==> src/rtl/float_to_fixed_stage_if.sv <==
// Bus bundle for the float-to-fixed converter: input sample stream,
// output result stream and the per-result flags.
//
// Handshake: a sample moves from producer to consumer on a rising clock
// edge where valid and ready are both high. A producer holding valid keeps
// its payload stable until that edge; ready may depend combinationally on
// the consumer's own state but never on the producer's valid.
interface float_to_fixed_stage_if #(
  parameter int FIXED_W = 22
);
  logic               in_valid;
  logic               in_ready;
  logic [31:0]        float_in;
  logic               out_valid;
  logic               out_ready;
  logic [FIXED_W-1:0] fixed_out;
  logic               sat_flag;
  logic               nan_flag;

  // Environment side: supplies samples and accepts results.
  modport master (
    output in_valid, float_in, out_ready,
    input  in_ready, out_valid, fixed_out, sat_flag, nan_flag
  );

  // Converter side.
  modport slave (
    input  in_valid, float_in, out_ready,
    output in_ready, out_valid, fixed_out, sat_flag, nan_flag
  );
endinterface

==> src/rtl/float_to_fixed_stage.sv <==
// Three-stage IEEE-754 single-precision to signed fixed-point converter.
// S1 classifies and computes the alignment shift, S2 shifts/rounds the
// magnitude, S3 applies sign and saturation into the output registers.
// The whole pipeline advances together (global stall, bubbles kept).
module float_to_fixed_stage #(
  parameter int FIXED_W   = 22,
  parameter int FRAC_BITS = 20
) (
  input  logic                   clk,
  input  logic                   reset,
  float_to_fixed_stage_if.slave  bus
);

  // Wide enough for a 24-bit significand shifted left by up to FIXED_W-1.
  localparam int WIDE = 24 + FIXED_W;

  localparam logic [FIXED_W-1:0] MAX_POS = {1'b0, {(FIXED_W-1){1'b1}}};
  localparam logic [FIXED_W-1:0] MIN_NEG = {1'b1, {(FIXED_W-1){1'b0}}};

  typedef enum logic [1:0] {
    CLS_ZERO,
    CLS_NORM,
    CLS_INF,
    CLS_NAN
  } cls_t;

  logic advance;

  // Stage 1 registers
  logic              v1;
  logic              s1_sign;
  cls_t              s1_cls;
  logic [23:0]       s1_mant;
  logic signed [9:0] s1_k;

  // Stage 2 registers
  logic               v2;
  logic               s2_sign;
  cls_t               s2_cls;
  logic               s2_big;
  logic [FIXED_W-1:0] s2_mag;

  // Unpacked input fields
  logic [7:0]  in_exp;
  logic [22:0] in_frac;

  assign in_exp  = bus.float_in[30:23];
  assign in_frac = bus.float_in[22:0];

  // Everything moves when the output slot is empty or being drained.
  assign advance      = bus.out_ready | ~bus.out_valid;
  assign bus.in_ready = advance;

  // S1: classify the input and compute the signed alignment shift.
  always_ff @(posedge clk) begin
    if (reset) begin
      v1      <= 1'b0;
      s1_sign <= 1'b0;
      s1_cls  <= CLS_ZERO;
      s1_mant <= '0;
      s1_k    <= '0;
    end else if (advance) begin
      v1      <= bus.in_valid;
      s1_sign <= bus.float_in[31];
      s1_mant <= {1'b1, in_frac};
      s1_k    <= 10'({2'b00, in_exp}) - 10'd150 + 10'(FRAC_BITS);
      if (in_exp == 8'hFF)
        s1_cls <= (in_frac != '0) ? CLS_NAN : CLS_INF;
      else if (in_exp == 8'h00)
        s1_cls <= CLS_ZERO;
      else
        s1_cls <= CLS_NORM;
    end
  end

  // S2 combinational shift/round of the magnitude.
  logic [WIDE-1:0] wide_mag;
  logic [9:0]      rsh;
  logic [25:0]     rnd_sum;
  logic            shift_big;

  // Left shift for k >= 0, round-half-away right shift for k < 0.
  always_comb begin
    wide_mag  = '0;
    rsh       = '0;
    rnd_sum   = '0;
    shift_big = 1'b0;
    if (!s1_k[9]) begin
      if ($unsigned(s1_k) >= 10'(FIXED_W))
        shift_big = 1'b1;
      else
        wide_mag = WIDE'(s1_mant) << $unsigned(s1_k);
    end else begin
      rsh = $unsigned(-s1_k);
      // Anything shifted past 25 places is below half an LSB.
      if (rsh <= 10'd25) begin
        rnd_sum  = 26'(s1_mant) + (26'd1 << (rsh - 10'd1));
        wide_mag = WIDE'(rnd_sum >> rsh);
      end
    end
  end

  // S2 registers: magnitude low bits plus "too big even for -2^(W-1)" flag.
  always_ff @(posedge clk) begin
    if (reset) begin
      v2      <= 1'b0;
      s2_sign <= 1'b0;
      s2_cls  <= CLS_ZERO;
      s2_big  <= 1'b0;
      s2_mag  <= '0;
    end else if (advance) begin
      v2      <= v1;
      s2_sign <= s1_sign;
      s2_cls  <= s1_cls;
      s2_big  <= shift_big | (|wide_mag[WIDE-1:FIXED_W]);
      s2_mag  <= wide_mag[FIXED_W-1:0];
    end
  end

  // S3 combinational sign/saturate.
  logic [FIXED_W-1:0] res_fixed;
  logic               res_sat;
  logic               res_nan;

  // Magnitude exactly 2^(W-1) is legal only as the negative extreme.
  always_comb begin
    res_fixed = '0;
    res_sat   = 1'b0;
    res_nan   = 1'b0;
    case (s2_cls)
      CLS_NAN: res_nan = 1'b1;
      CLS_INF: begin
        res_fixed = s2_sign ? MIN_NEG : MAX_POS;
        res_sat   = 1'b1;
      end
      CLS_NORM: begin
        if (s2_sign && !s2_big && (s2_mag == MIN_NEG)) begin
          res_fixed = MIN_NEG;
        end else if (s2_big || s2_mag[FIXED_W-1]) begin
          res_fixed = s2_sign ? MIN_NEG : MAX_POS;
          res_sat   = 1'b1;
        end else begin
          res_fixed = s2_sign ? (~s2_mag + 1'b1) : s2_mag;
        end
      end
      default: res_fixed = '0;
    endcase
  end

  // S3 output registers; held with their flags while stalled.
  always_ff @(posedge clk) begin
    if (reset) begin
      bus.out_valid <= 1'b0;
      bus.fixed_out <= '0;
      bus.sat_flag  <= 1'b0;
      bus.nan_flag  <= 1'b0;
    end else if (advance) begin
      bus.out_valid <= v2;
      bus.fixed_out <= res_fixed;
      bus.sat_flag  <= res_sat;
      bus.nan_flag  <= res_nan;
    end
  end

endmodule

==> src/flat_wrapper.sv <==
// flat-port wrapper written by rule: the top's interface ports become plain ports
module float_to_fixed_stage_flat 
#(
  parameter int FIXED_W   = 22,
  parameter int FRAC_BITS = 20
)
  (clk, reset, bus_in_valid, bus_float_in, bus_out_ready, bus_in_ready, bus_out_valid, bus_fixed_out, bus_sat_flag, bus_nan_flag);
  float_to_fixed_stage_if #(.FIXED_W(FIXED_W)) bus_i ();
  input  logic clk;
  input  logic reset;
  input wire logic [$bits(bus_i.in_valid)-1:0] bus_in_valid;
  input wire logic [$bits(bus_i.float_in)-1:0] bus_float_in;
  input wire logic [$bits(bus_i.out_ready)-1:0] bus_out_ready;
  output wire logic [$bits(bus_i.in_ready)-1:0] bus_in_ready;
  output wire logic [$bits(bus_i.out_valid)-1:0] bus_out_valid;
  output wire logic [$bits(bus_i.fixed_out)-1:0] bus_fixed_out;
  output wire logic [$bits(bus_i.sat_flag)-1:0] bus_sat_flag;
  output wire logic [$bits(bus_i.nan_flag)-1:0] bus_nan_flag;
  assign bus_i.in_valid = bus_in_valid;
  assign bus_i.float_in = bus_float_in;
  assign bus_i.out_ready = bus_out_ready;
  assign bus_in_ready = bus_i.in_ready;
  assign bus_out_valid = bus_i.out_valid;
  assign bus_fixed_out = bus_i.fixed_out;
  assign bus_sat_flag = bus_i.sat_flag;
  assign bus_nan_flag = bus_i.nan_flag;
  float_to_fixed_stage #(.FIXED_W(FIXED_W), .FRAC_BITS(FRAC_BITS)) u_core (.clk(clk), .reset(reset), .bus(bus_i));
endmodule
==> config.mk <==
export PLATFORM = ihp-sg13g2
export DESIGN_NAME = float_to_fixed_stage_flat
export DESIGN_NICKNAME = d
export VERILOG_FILES = /design/src/rtl/float_to_fixed_stage_if.sv /design/src/rtl/float_to_fixed_stage.sv /design/src/flat_wrapper.sv
export SDC_FILE = /design/constraint.sdc
export NUM_CORES = 1
export LEC_CHECK = 0
export ABC_AREA = 0
export BUFFER_PORTS_ARGS = -buffer_cell sg13g2_buf_2
export CORE_UTILIZATION = 55
export CTS_CLUSTER_SIZE = 5
export DETAILED_ROUTE_END_ITERATION = 7
export PLACE_DENSITY = 0.7
export REMOVE_ABC_BUFFERS = 1
export SYNTH_ARGS = -nofsm -noshare
export SYNTH_HDL_FRONTEND = slang
export SYNTH_SLANG_ARGS = --single-unit
==> constraint.sdc <==
create_clock -name clk -period 7.5 [get_ports clk]
set_input_delay 0.75 -clock clk [delete_from_list [all_inputs] [get_ports clk]]
set_output_delay 0.75 -clock clk [all_outputs]
set_load 0.01 [all_outputs]
==> impl_metrics.json, run 1 <==
{
  "violations": "fanout limit",
  "cp.arrival_ps": 3950,
  "n_antenna_cell": 0,
  "cp_common_cell": "buf_1",
  "slew_viol_final": 0,
  "grt_pass1_wl_um": 78600,
  "die-height_um": 224,
  "clock_power_share_pct": 32.3,
  "seqPwrFrac_pct": 46.1,
  "drive_gt1_share_pct": 5.40,
  "postSynthCellCount": 1619,
  "p_comb_share_pct": 21.5,
  "ctsResizeCount": 0,
  "clockBufferDepth": 2,
  "design.portCount": 62,
  "coreArea_um2": 34900,
  "grt_overflow": 0,
  "finalClockSkew_ps": 6.97,
  "detailedPlace.worstSlack_ps": 3880,
  "setup_ws_ps": 3730,
  "layout_common_cells": "nand2_1 (181), o21ai_1 (162), nor2_1 (152)",
  "antenna_found_initial": 0,
  "worstMarginPinSlew_ps": 556,
  "clock-sinks": 89,
  "io_buffer_count": 61,
  "drc": 0,
  "n_tap_cell": 0,
  "post-cts-setup-buffers": 0,
  "ys.flop_type": "dfrbpq_1",
  "rsz0062_at_grt": "false",
  "cp_cell_sequence": "buf_1, buf_1, nand2_2, buf_1, nor3_1, xnor2_1, or2_1, nor3_1, a221oi_1, buf_1, or4_1, nand4_1, o21ai_1, nand4_1, a221oi_1, nor2_1",
  "syn_avg_cell_area_um2": 12.1,
  "worstSetupEndpointType": "register",
  "slew_headroom_pct": 77.8,
  "cp_max_fo": 8,
  "std_cell_rows": 49,
  "ys_warn_count": 1,
  "mostFrequentLayoutCell": "nand2_1",
  "crit_buf_inv": 4,
  "postRouteAntennaNets": 0,
  "start_kind": "register",
  "chipWidth_um": 224,
  "drtIter0Drc": 1122,
  "hold_violations": 0,
  "path_class": "reg -> reg",
  "intPower_w": 0.00111,
  "dr_total_vias": 12400,
  "synth_largest_area_cell": "dfrbpq_1",
  "synth.cell_area_um2": 19500,
  "min_from": "u_core.v2",
  "peakVddDrop_mv": 2.04,
  "die_area_um2": 50000,
  "critPathLaunch": "u_core.s1_k[1]",
  "synth_cell_type_count": 36,
  "p_leak_nw": 961,
  "track_usage_pct": 13.4,
  "yosys-top-cells-area": "dfrbpq_1 (22%), o21ai_1 (7.5%), buf_1 (6.8%)",
  "cts_buffers": 17,
  "path_clk_slew_ps": 30,
  "drv_cap": 0,
  "p_switching_w": 0.000388,
  "start_util_pct": 56.1,
  "ys_seq_area_share_pct": 22.3,
  "wl_um": 51900,
  "fin_crit_sh_pct": 50.3,
  "layout_min_cycle_time_ps": 3770,
  "clock.fmax_mhz": 265,
  "drv_fanout": 1,
  "critPathMaxStageDelay_ps": 410,
  "synth_top_area_share_pct": 22.3,
  "final_util_pct": 59.0,
  "place.gp.congestion": 0.580,
  "htreeDepth": 4,
  "wl_per_cell_um": 30.4,
  "status": "complete, but fails checks",
  "first_global_vias": 11700,
  "area_growth_pct": 5.22,
  "fin_nets": 1736,
  "cts-root-buf": "buf_8",
  "grt_max_degree": 17,
  "fin_setup_tns_ps": 0,
  "critical-path-slowest-cell": "nor3_1",
  "drt_first_pass_iters": 5,
  "power_density_nw_per_um2": 72.9,
  "dp_hpwl_um": 42100,
  "vias_per_cell": 7.24,
  "switching_share_pct": 25.9,
  "crit_family": "simple AND/OR/NAND/NOR gates",
  "cts_tree": "done",
  "timing.rr.start": "u_core.s1_k[1]",
  "cts-hold-fix-buffers": 0,
  "ys_seq_elements": 89,
  "hold_class": "reg -> reg",
  "clock_latency_ps": 300,
  "setup_viol": 0,
  "worstPathRequired_ps": 7680
}
==> power groups by stage <==
stage	Sequential [W]	Combinational (W)	Clock, W
final	0.000692	0.000323	0.000485
after global routing	0.000694	0.000349	0.000512
after CTS	0.000691	0.000314	0.000495
after detailed placement	0.000697	0.000312	0
after global placement	0.000696	0.000309	0
after floorplan	0.000705	0.000200	0
==> worst reg2reg max path: stages, from the launching register on <==
cell and delay, ps:
dfrbpq_1 270, buf_1 220, buf_1 270, nand2_2 230, buf_1 210, nor3_1 410
xnor2_1 200, or2_1 160, nor3_1 60, a221oi_1 350, buf_1 260, or4_1 130
nand4_1 190, o21ai_1 140, nand4_1 290, a221oi_1 210, nor2_1 60
==> through the flow <==
stage / hold WS (ps) / total power [W] / area, µm² / std cells
finish: 289 / 0.00150 / 20600 / 1705
global route: 310 / 0.00155 / 20600 / 1705
detailed placement: 282 / 0.00101 / 19800 / 1681
floorplan: 263 / 0.000905 / 18100 / 1469
CTS: 273 / 0.00150 / 20600 / 1705
global placement: 283 / 0.00101 / 19800 / 1681
==> final timing paths <==
| check | to | slack, ps | cells after the start |
|---|---|---|---|
| max reg2reg | u_core.s2_mag[1] | 3730 | 16 |
| max | u_core.s2_mag[1] | 3730 | 16 |
| min reg2reg | u_core.bus.out_valid | 290 | 2 |
| min | u_core.bus.out_valid | 290 | 2 |
==> metal layers <==
layer   up-vias  routed length (µm)  track usage (%)
Metal1     5811                   -                -
Metal2     5725               23400             32.4
Metal3      792               22800             20.9
Metal4       24                5560             1.62
Metal5        -                 141                0
==> synth_stat cells, types with 2 or more instances <==
library cell / n
nor3_1: 69
nor2_2: 2
nand3b_1: 14
nor2_1: 152
inv_1: 46
and2_1: 33
or4_1: 8
nand4_1: 33
nor4_1: 27
a22oi_1: 26
nand3_1: 66
buf_2: 32
dfrbpq_1: 89
and4_1: 10
buf_4: 14
mux2_1: 41
buf_8: 8
and3_1: 14
xnor2_1: 39
a221oi_1: 58
or3_1: 13
nand2_1: 181
nor2b_1: 31
nor4_2: 6
o21ai_1: 162
nand2b_1: 26
xor2_1: 8
or2_1: 23
a21oi_1: 146
nor3_2: 5
a21o_1: 30
mux4_1: 21
buf_1: 183
==> final cells by class <==
class / count / area [µm²]
Fill cell: 2044 / 14300
Multi-Input combinational cell: 1245 / 12900
Sequential cell: 89 / 4360
Timing Repair Buffer: 212 / 1650
Clock buffer: 17 / 749
Tie cell: 89 / 646
Inverter: 46 / 250
Clock inverter: 7 / 38.1
==> kinds of logic after synthesis <==
group	after synthesis	share of synthesized area, %
AND/OR/NAND/NOR	714	32.5
other	1	0.0371
flip-flops	89	22.3
buffers and inverters	284	11.8
AO/OA/AOI/OAI	422	22.0
XOR/XNOR	47	3.49
multiplexers	62	7.90
==> flip-flops by register name, indices dropped and copies added (netlist names) <==
signal                flops
u_core.bus.out_valid      1
u_core.s1_sign            1
u_core.s1_cls             2
u_core.v1                 1
u_core.bus.nan_flag       1
u_core.bus.sat_flag       1
u_core.s1_mant           24
u_core.s2_mag            22
u_core.bus.fixed_out     22
u_core.v2                 1
u_core.s2_sign            1
u_core.s2_cls             2
u_core.s1_k               9
u_core.s2_big             1
Power figures use the tool's default switching activity.
==> run 2: changes to the inputs <==
==> constraint.sdc (replaced) <==
create_clock -name clk -period 3.7 [get_ports clk]
set_input_delay 0.37 -clock clk [delete_from_list [all_inputs] [get_ports clk]]
set_output_delay 0.37 -clock clk [all_outputs]
set_load 0.01 [all_outputs]
==> run 2 against run 1 <==
Against the previous run:
- critical path type unchanged
- clock skew is 3.6 ps higher
- non-clock buffer count grew 11
- largest cell class unchanged
- combinational power up 100%
- the run still ends with fanout limit unresolved
- final cell count grew 0.65%
==> impl_metrics.json, run 2 (synthesis gave the netlist of run 1 again) <==
{
  "status": "complete, but fails checks",
  "violations": "fanout limit",
  "grt_max_degree": 17,
  "layout_min_cycle_time_ps": 3430,
  "design.portCount": 62,
  "worstPathRequired_ps": 3890,
  "clockBufferDepth": 2,
  "ctsResizeCount": 0,
  "cp_max_fo": 7,
  "htreeDepth": 4,
  "postRouteAntennaNets": 0,
  "die_area_um2": 50000,
  "cp_cell_sequence": "buf_1, nand2_2, buf_1, nor3_1, xnor2_1, or2_1, nor2_1, a221oi_1, buf_1, or4_1, nand4_1, o21ai_1, nand4_1, a221oi_1, nor2_1",
  "wl_metal2_um": 23800,
  "path_clk_slew_ps": 30,
  "n_antenna_cell": 0,
  "vias_per_cell": 7.12,
  "track_usage_pct": 13.4,
  "cts-root-buf": "buf_8",
  "power_w": 0.00303,
  "start_kind": "register",
  "clock_latency_ps": 310,
  "largest_registers": "u_core.s1_mant x24, u_core.bus.fixed_out x22, u_core.s2_mag x22",
  "switching_share_pct": 25.6,
  "fin_nets": 1747,
  "crit_family": "simple AND/OR/NAND/NOR gates",
  "hold_depth": 3,
  "p_leak_nw": 956,
  "drv_cap": 0,
  "rsz0062_at_grt": "false",
  "regMostFlops": "u_core.s1_mant",
  "wl_metal4_um": 4620,
  "wl_metal3_um": 22300,
  "detailedPlace.worstSlack_ps": 393,
  "clock-sinks": 89,
  "seqPwrFrac_pct": 46.2,
  "slew_viol_final": 0,
  "grt_pass1_wl_um": 79100,
  "p_comb_share_pct": 21.6,
  "finalClockSkew_ps": 10.5,
  "area_growth_pct": 5.64,
  "drive_gt1_share_pct": 5.48,
  "largest_register_ffs": 24,
  "hold_class": "in -> reg",
  "coreArea_um2": 34900,
  "critPathMaxStageDelay_ps": 590,
  "die-height_um": 224,
  "drc": 0,
  "power_density_nw_per_um2": 147,
  "clock_power_share_pct": 32.2,
  "path_class": "reg -> reg",
  "n_tap_cell": 0,
  "peakVddDrop_mv": 6.07,
  "drtIter0Drc": 1033,
  "place.gp.congestion": 0.574,
  "drt_first_pass_iters": 5,
  "place_area_um2": 19900,
  "cts-hold-fix-buffers": 0,
  "dr_total_vias": 12200,
  "hold_violations": 0,
  "worstMarginPinSlew_ps": 696,
  "cts_tree": "done",
  "setup_viol": 0,
  "setup_ws_ps": 271,
  "chipWidth_um": 224,
  "io_buffer_count": 61,
  "dp_hpwl_um": 42000,
  "post-cts-setup-buffers": 0,
  "crit_buf_inv": 3,
  "critical-path-slowest-cell": "a221oi_1",
  "mostFrequentLayoutCell": "nand2_1",
  "first_global_vias": 11700,
  "worstSetupEndpointType": "register",
  "p_switching_w": 0.000774,
  "clock.fmax_mhz": 292,
  "antenna_found_initial": 0,
  "critical_path_cell_count": 15,
  "cp_common_cell": "buf_1",
  "fin_crit_sh_pct": 92.7,
  "grt_overflow": 0,
  "final_area_um2": 20600,
  "layout_common_cells": "nand2_1 (181), o21ai_1 (162), buf_1 (160)",
  "drv_fanout": 1,
  "intPower_w": 0.00225,
  "cts_buffers": 17,
  "slew_headroom_pct": 72.3,
  "wl_per_cell_um": 29.9,
  "r2r_cells": 15,
  "wl_um": 51200,
  "fin_hold_ws_ps": 249,
  "cp.arrival_ps": 3620,
  "std_cell_rows": 49,
  "start_util_pct": 56.1
}
[run 2: cell types whose count changed in the layout (fill, tap and decap cells not counted)]
| cell | change |
|---|---|
| buf_2 | +2 |
| buf_1 | +9 |
[run 2: final timing paths]
| kind | endpoint | slack (ps) | startpoint |
|---|---|---|---|
| max | u_core.s2_mag[1] | 270 | u_core.s1_k[0] |
| min | u_core.v1 | 250 | bus_in_valid |
| max reg2reg | u_core.s2_mag[1] | 270 | u_core.s1_k[0] |
| min reg2reg | u_core.s2_sign | 290 | u_core.s1_sign |
[run 2: worst reg2reg max path, stage by stage (launching register included)]
cell,delay [ps]
dfrbpq_1,250
buf_1,190
nand2_2,180
buf_1,180
nor3_1,340
xnor2_1,190
or2_1,150
nor2_1,50
a221oi_1,590
buf_1,210
or4_1,90
nand4_1,160
o21ai_1,130
nand4_1,300
a221oi_1,240
nor2_1,70
[run 2: cell type report]
| cell class | count | area [µm²] |
|---|---|---|
| Clock buffer | 17 | 749 |
| Clock inverter | 7 | 38.1 |
| Fill cell | 2050 | 14200 |
| Inverter | 46 | 250 |
| Multi-Input combinational cell | 1245 | 12900 |
| Sequential cell | 89 | 4360 |
| Tie cell | 89 | 646 |
| Timing Repair Buffer | 223 | 1730 |
[run 2: routing by layer]
| layer | share of wire, % | global-route usage [%] |
|---|---|---|
| Metal2 | 47 | 32.9 |
| Metal3 | 43 | 20.9 |
| Metal4 | 9.0 | 1.14 |
| Metal5 | 0.97 | 0.131 |
[run 2: power by group through the flow]
stage / logic [W] / registers [W] / clock network, W
after floorplan: 0.000405 / 0.00143 / 0
after global placement: 0.000627 / 0.00141 / 0
after detailed placement: 0.000633 / 0.00141 / 0
after CTS: 0.000637 / 0.00140 / 0.000990
after global routing: 0.000711 / 0.00140 / 0.00103
final: 0.000653 / 0.00140 / 0.000975
[run 2: stage by stage]
stage	TNS, ps	util, %	cells
after floorplan	-1800	-	1469
after global placement	0	57.0	1692
after detailed placement	0	57.0	1692
after CTS	0	59.3	1716
after global routing	0	59.3	1716
final	0	59.3	1716
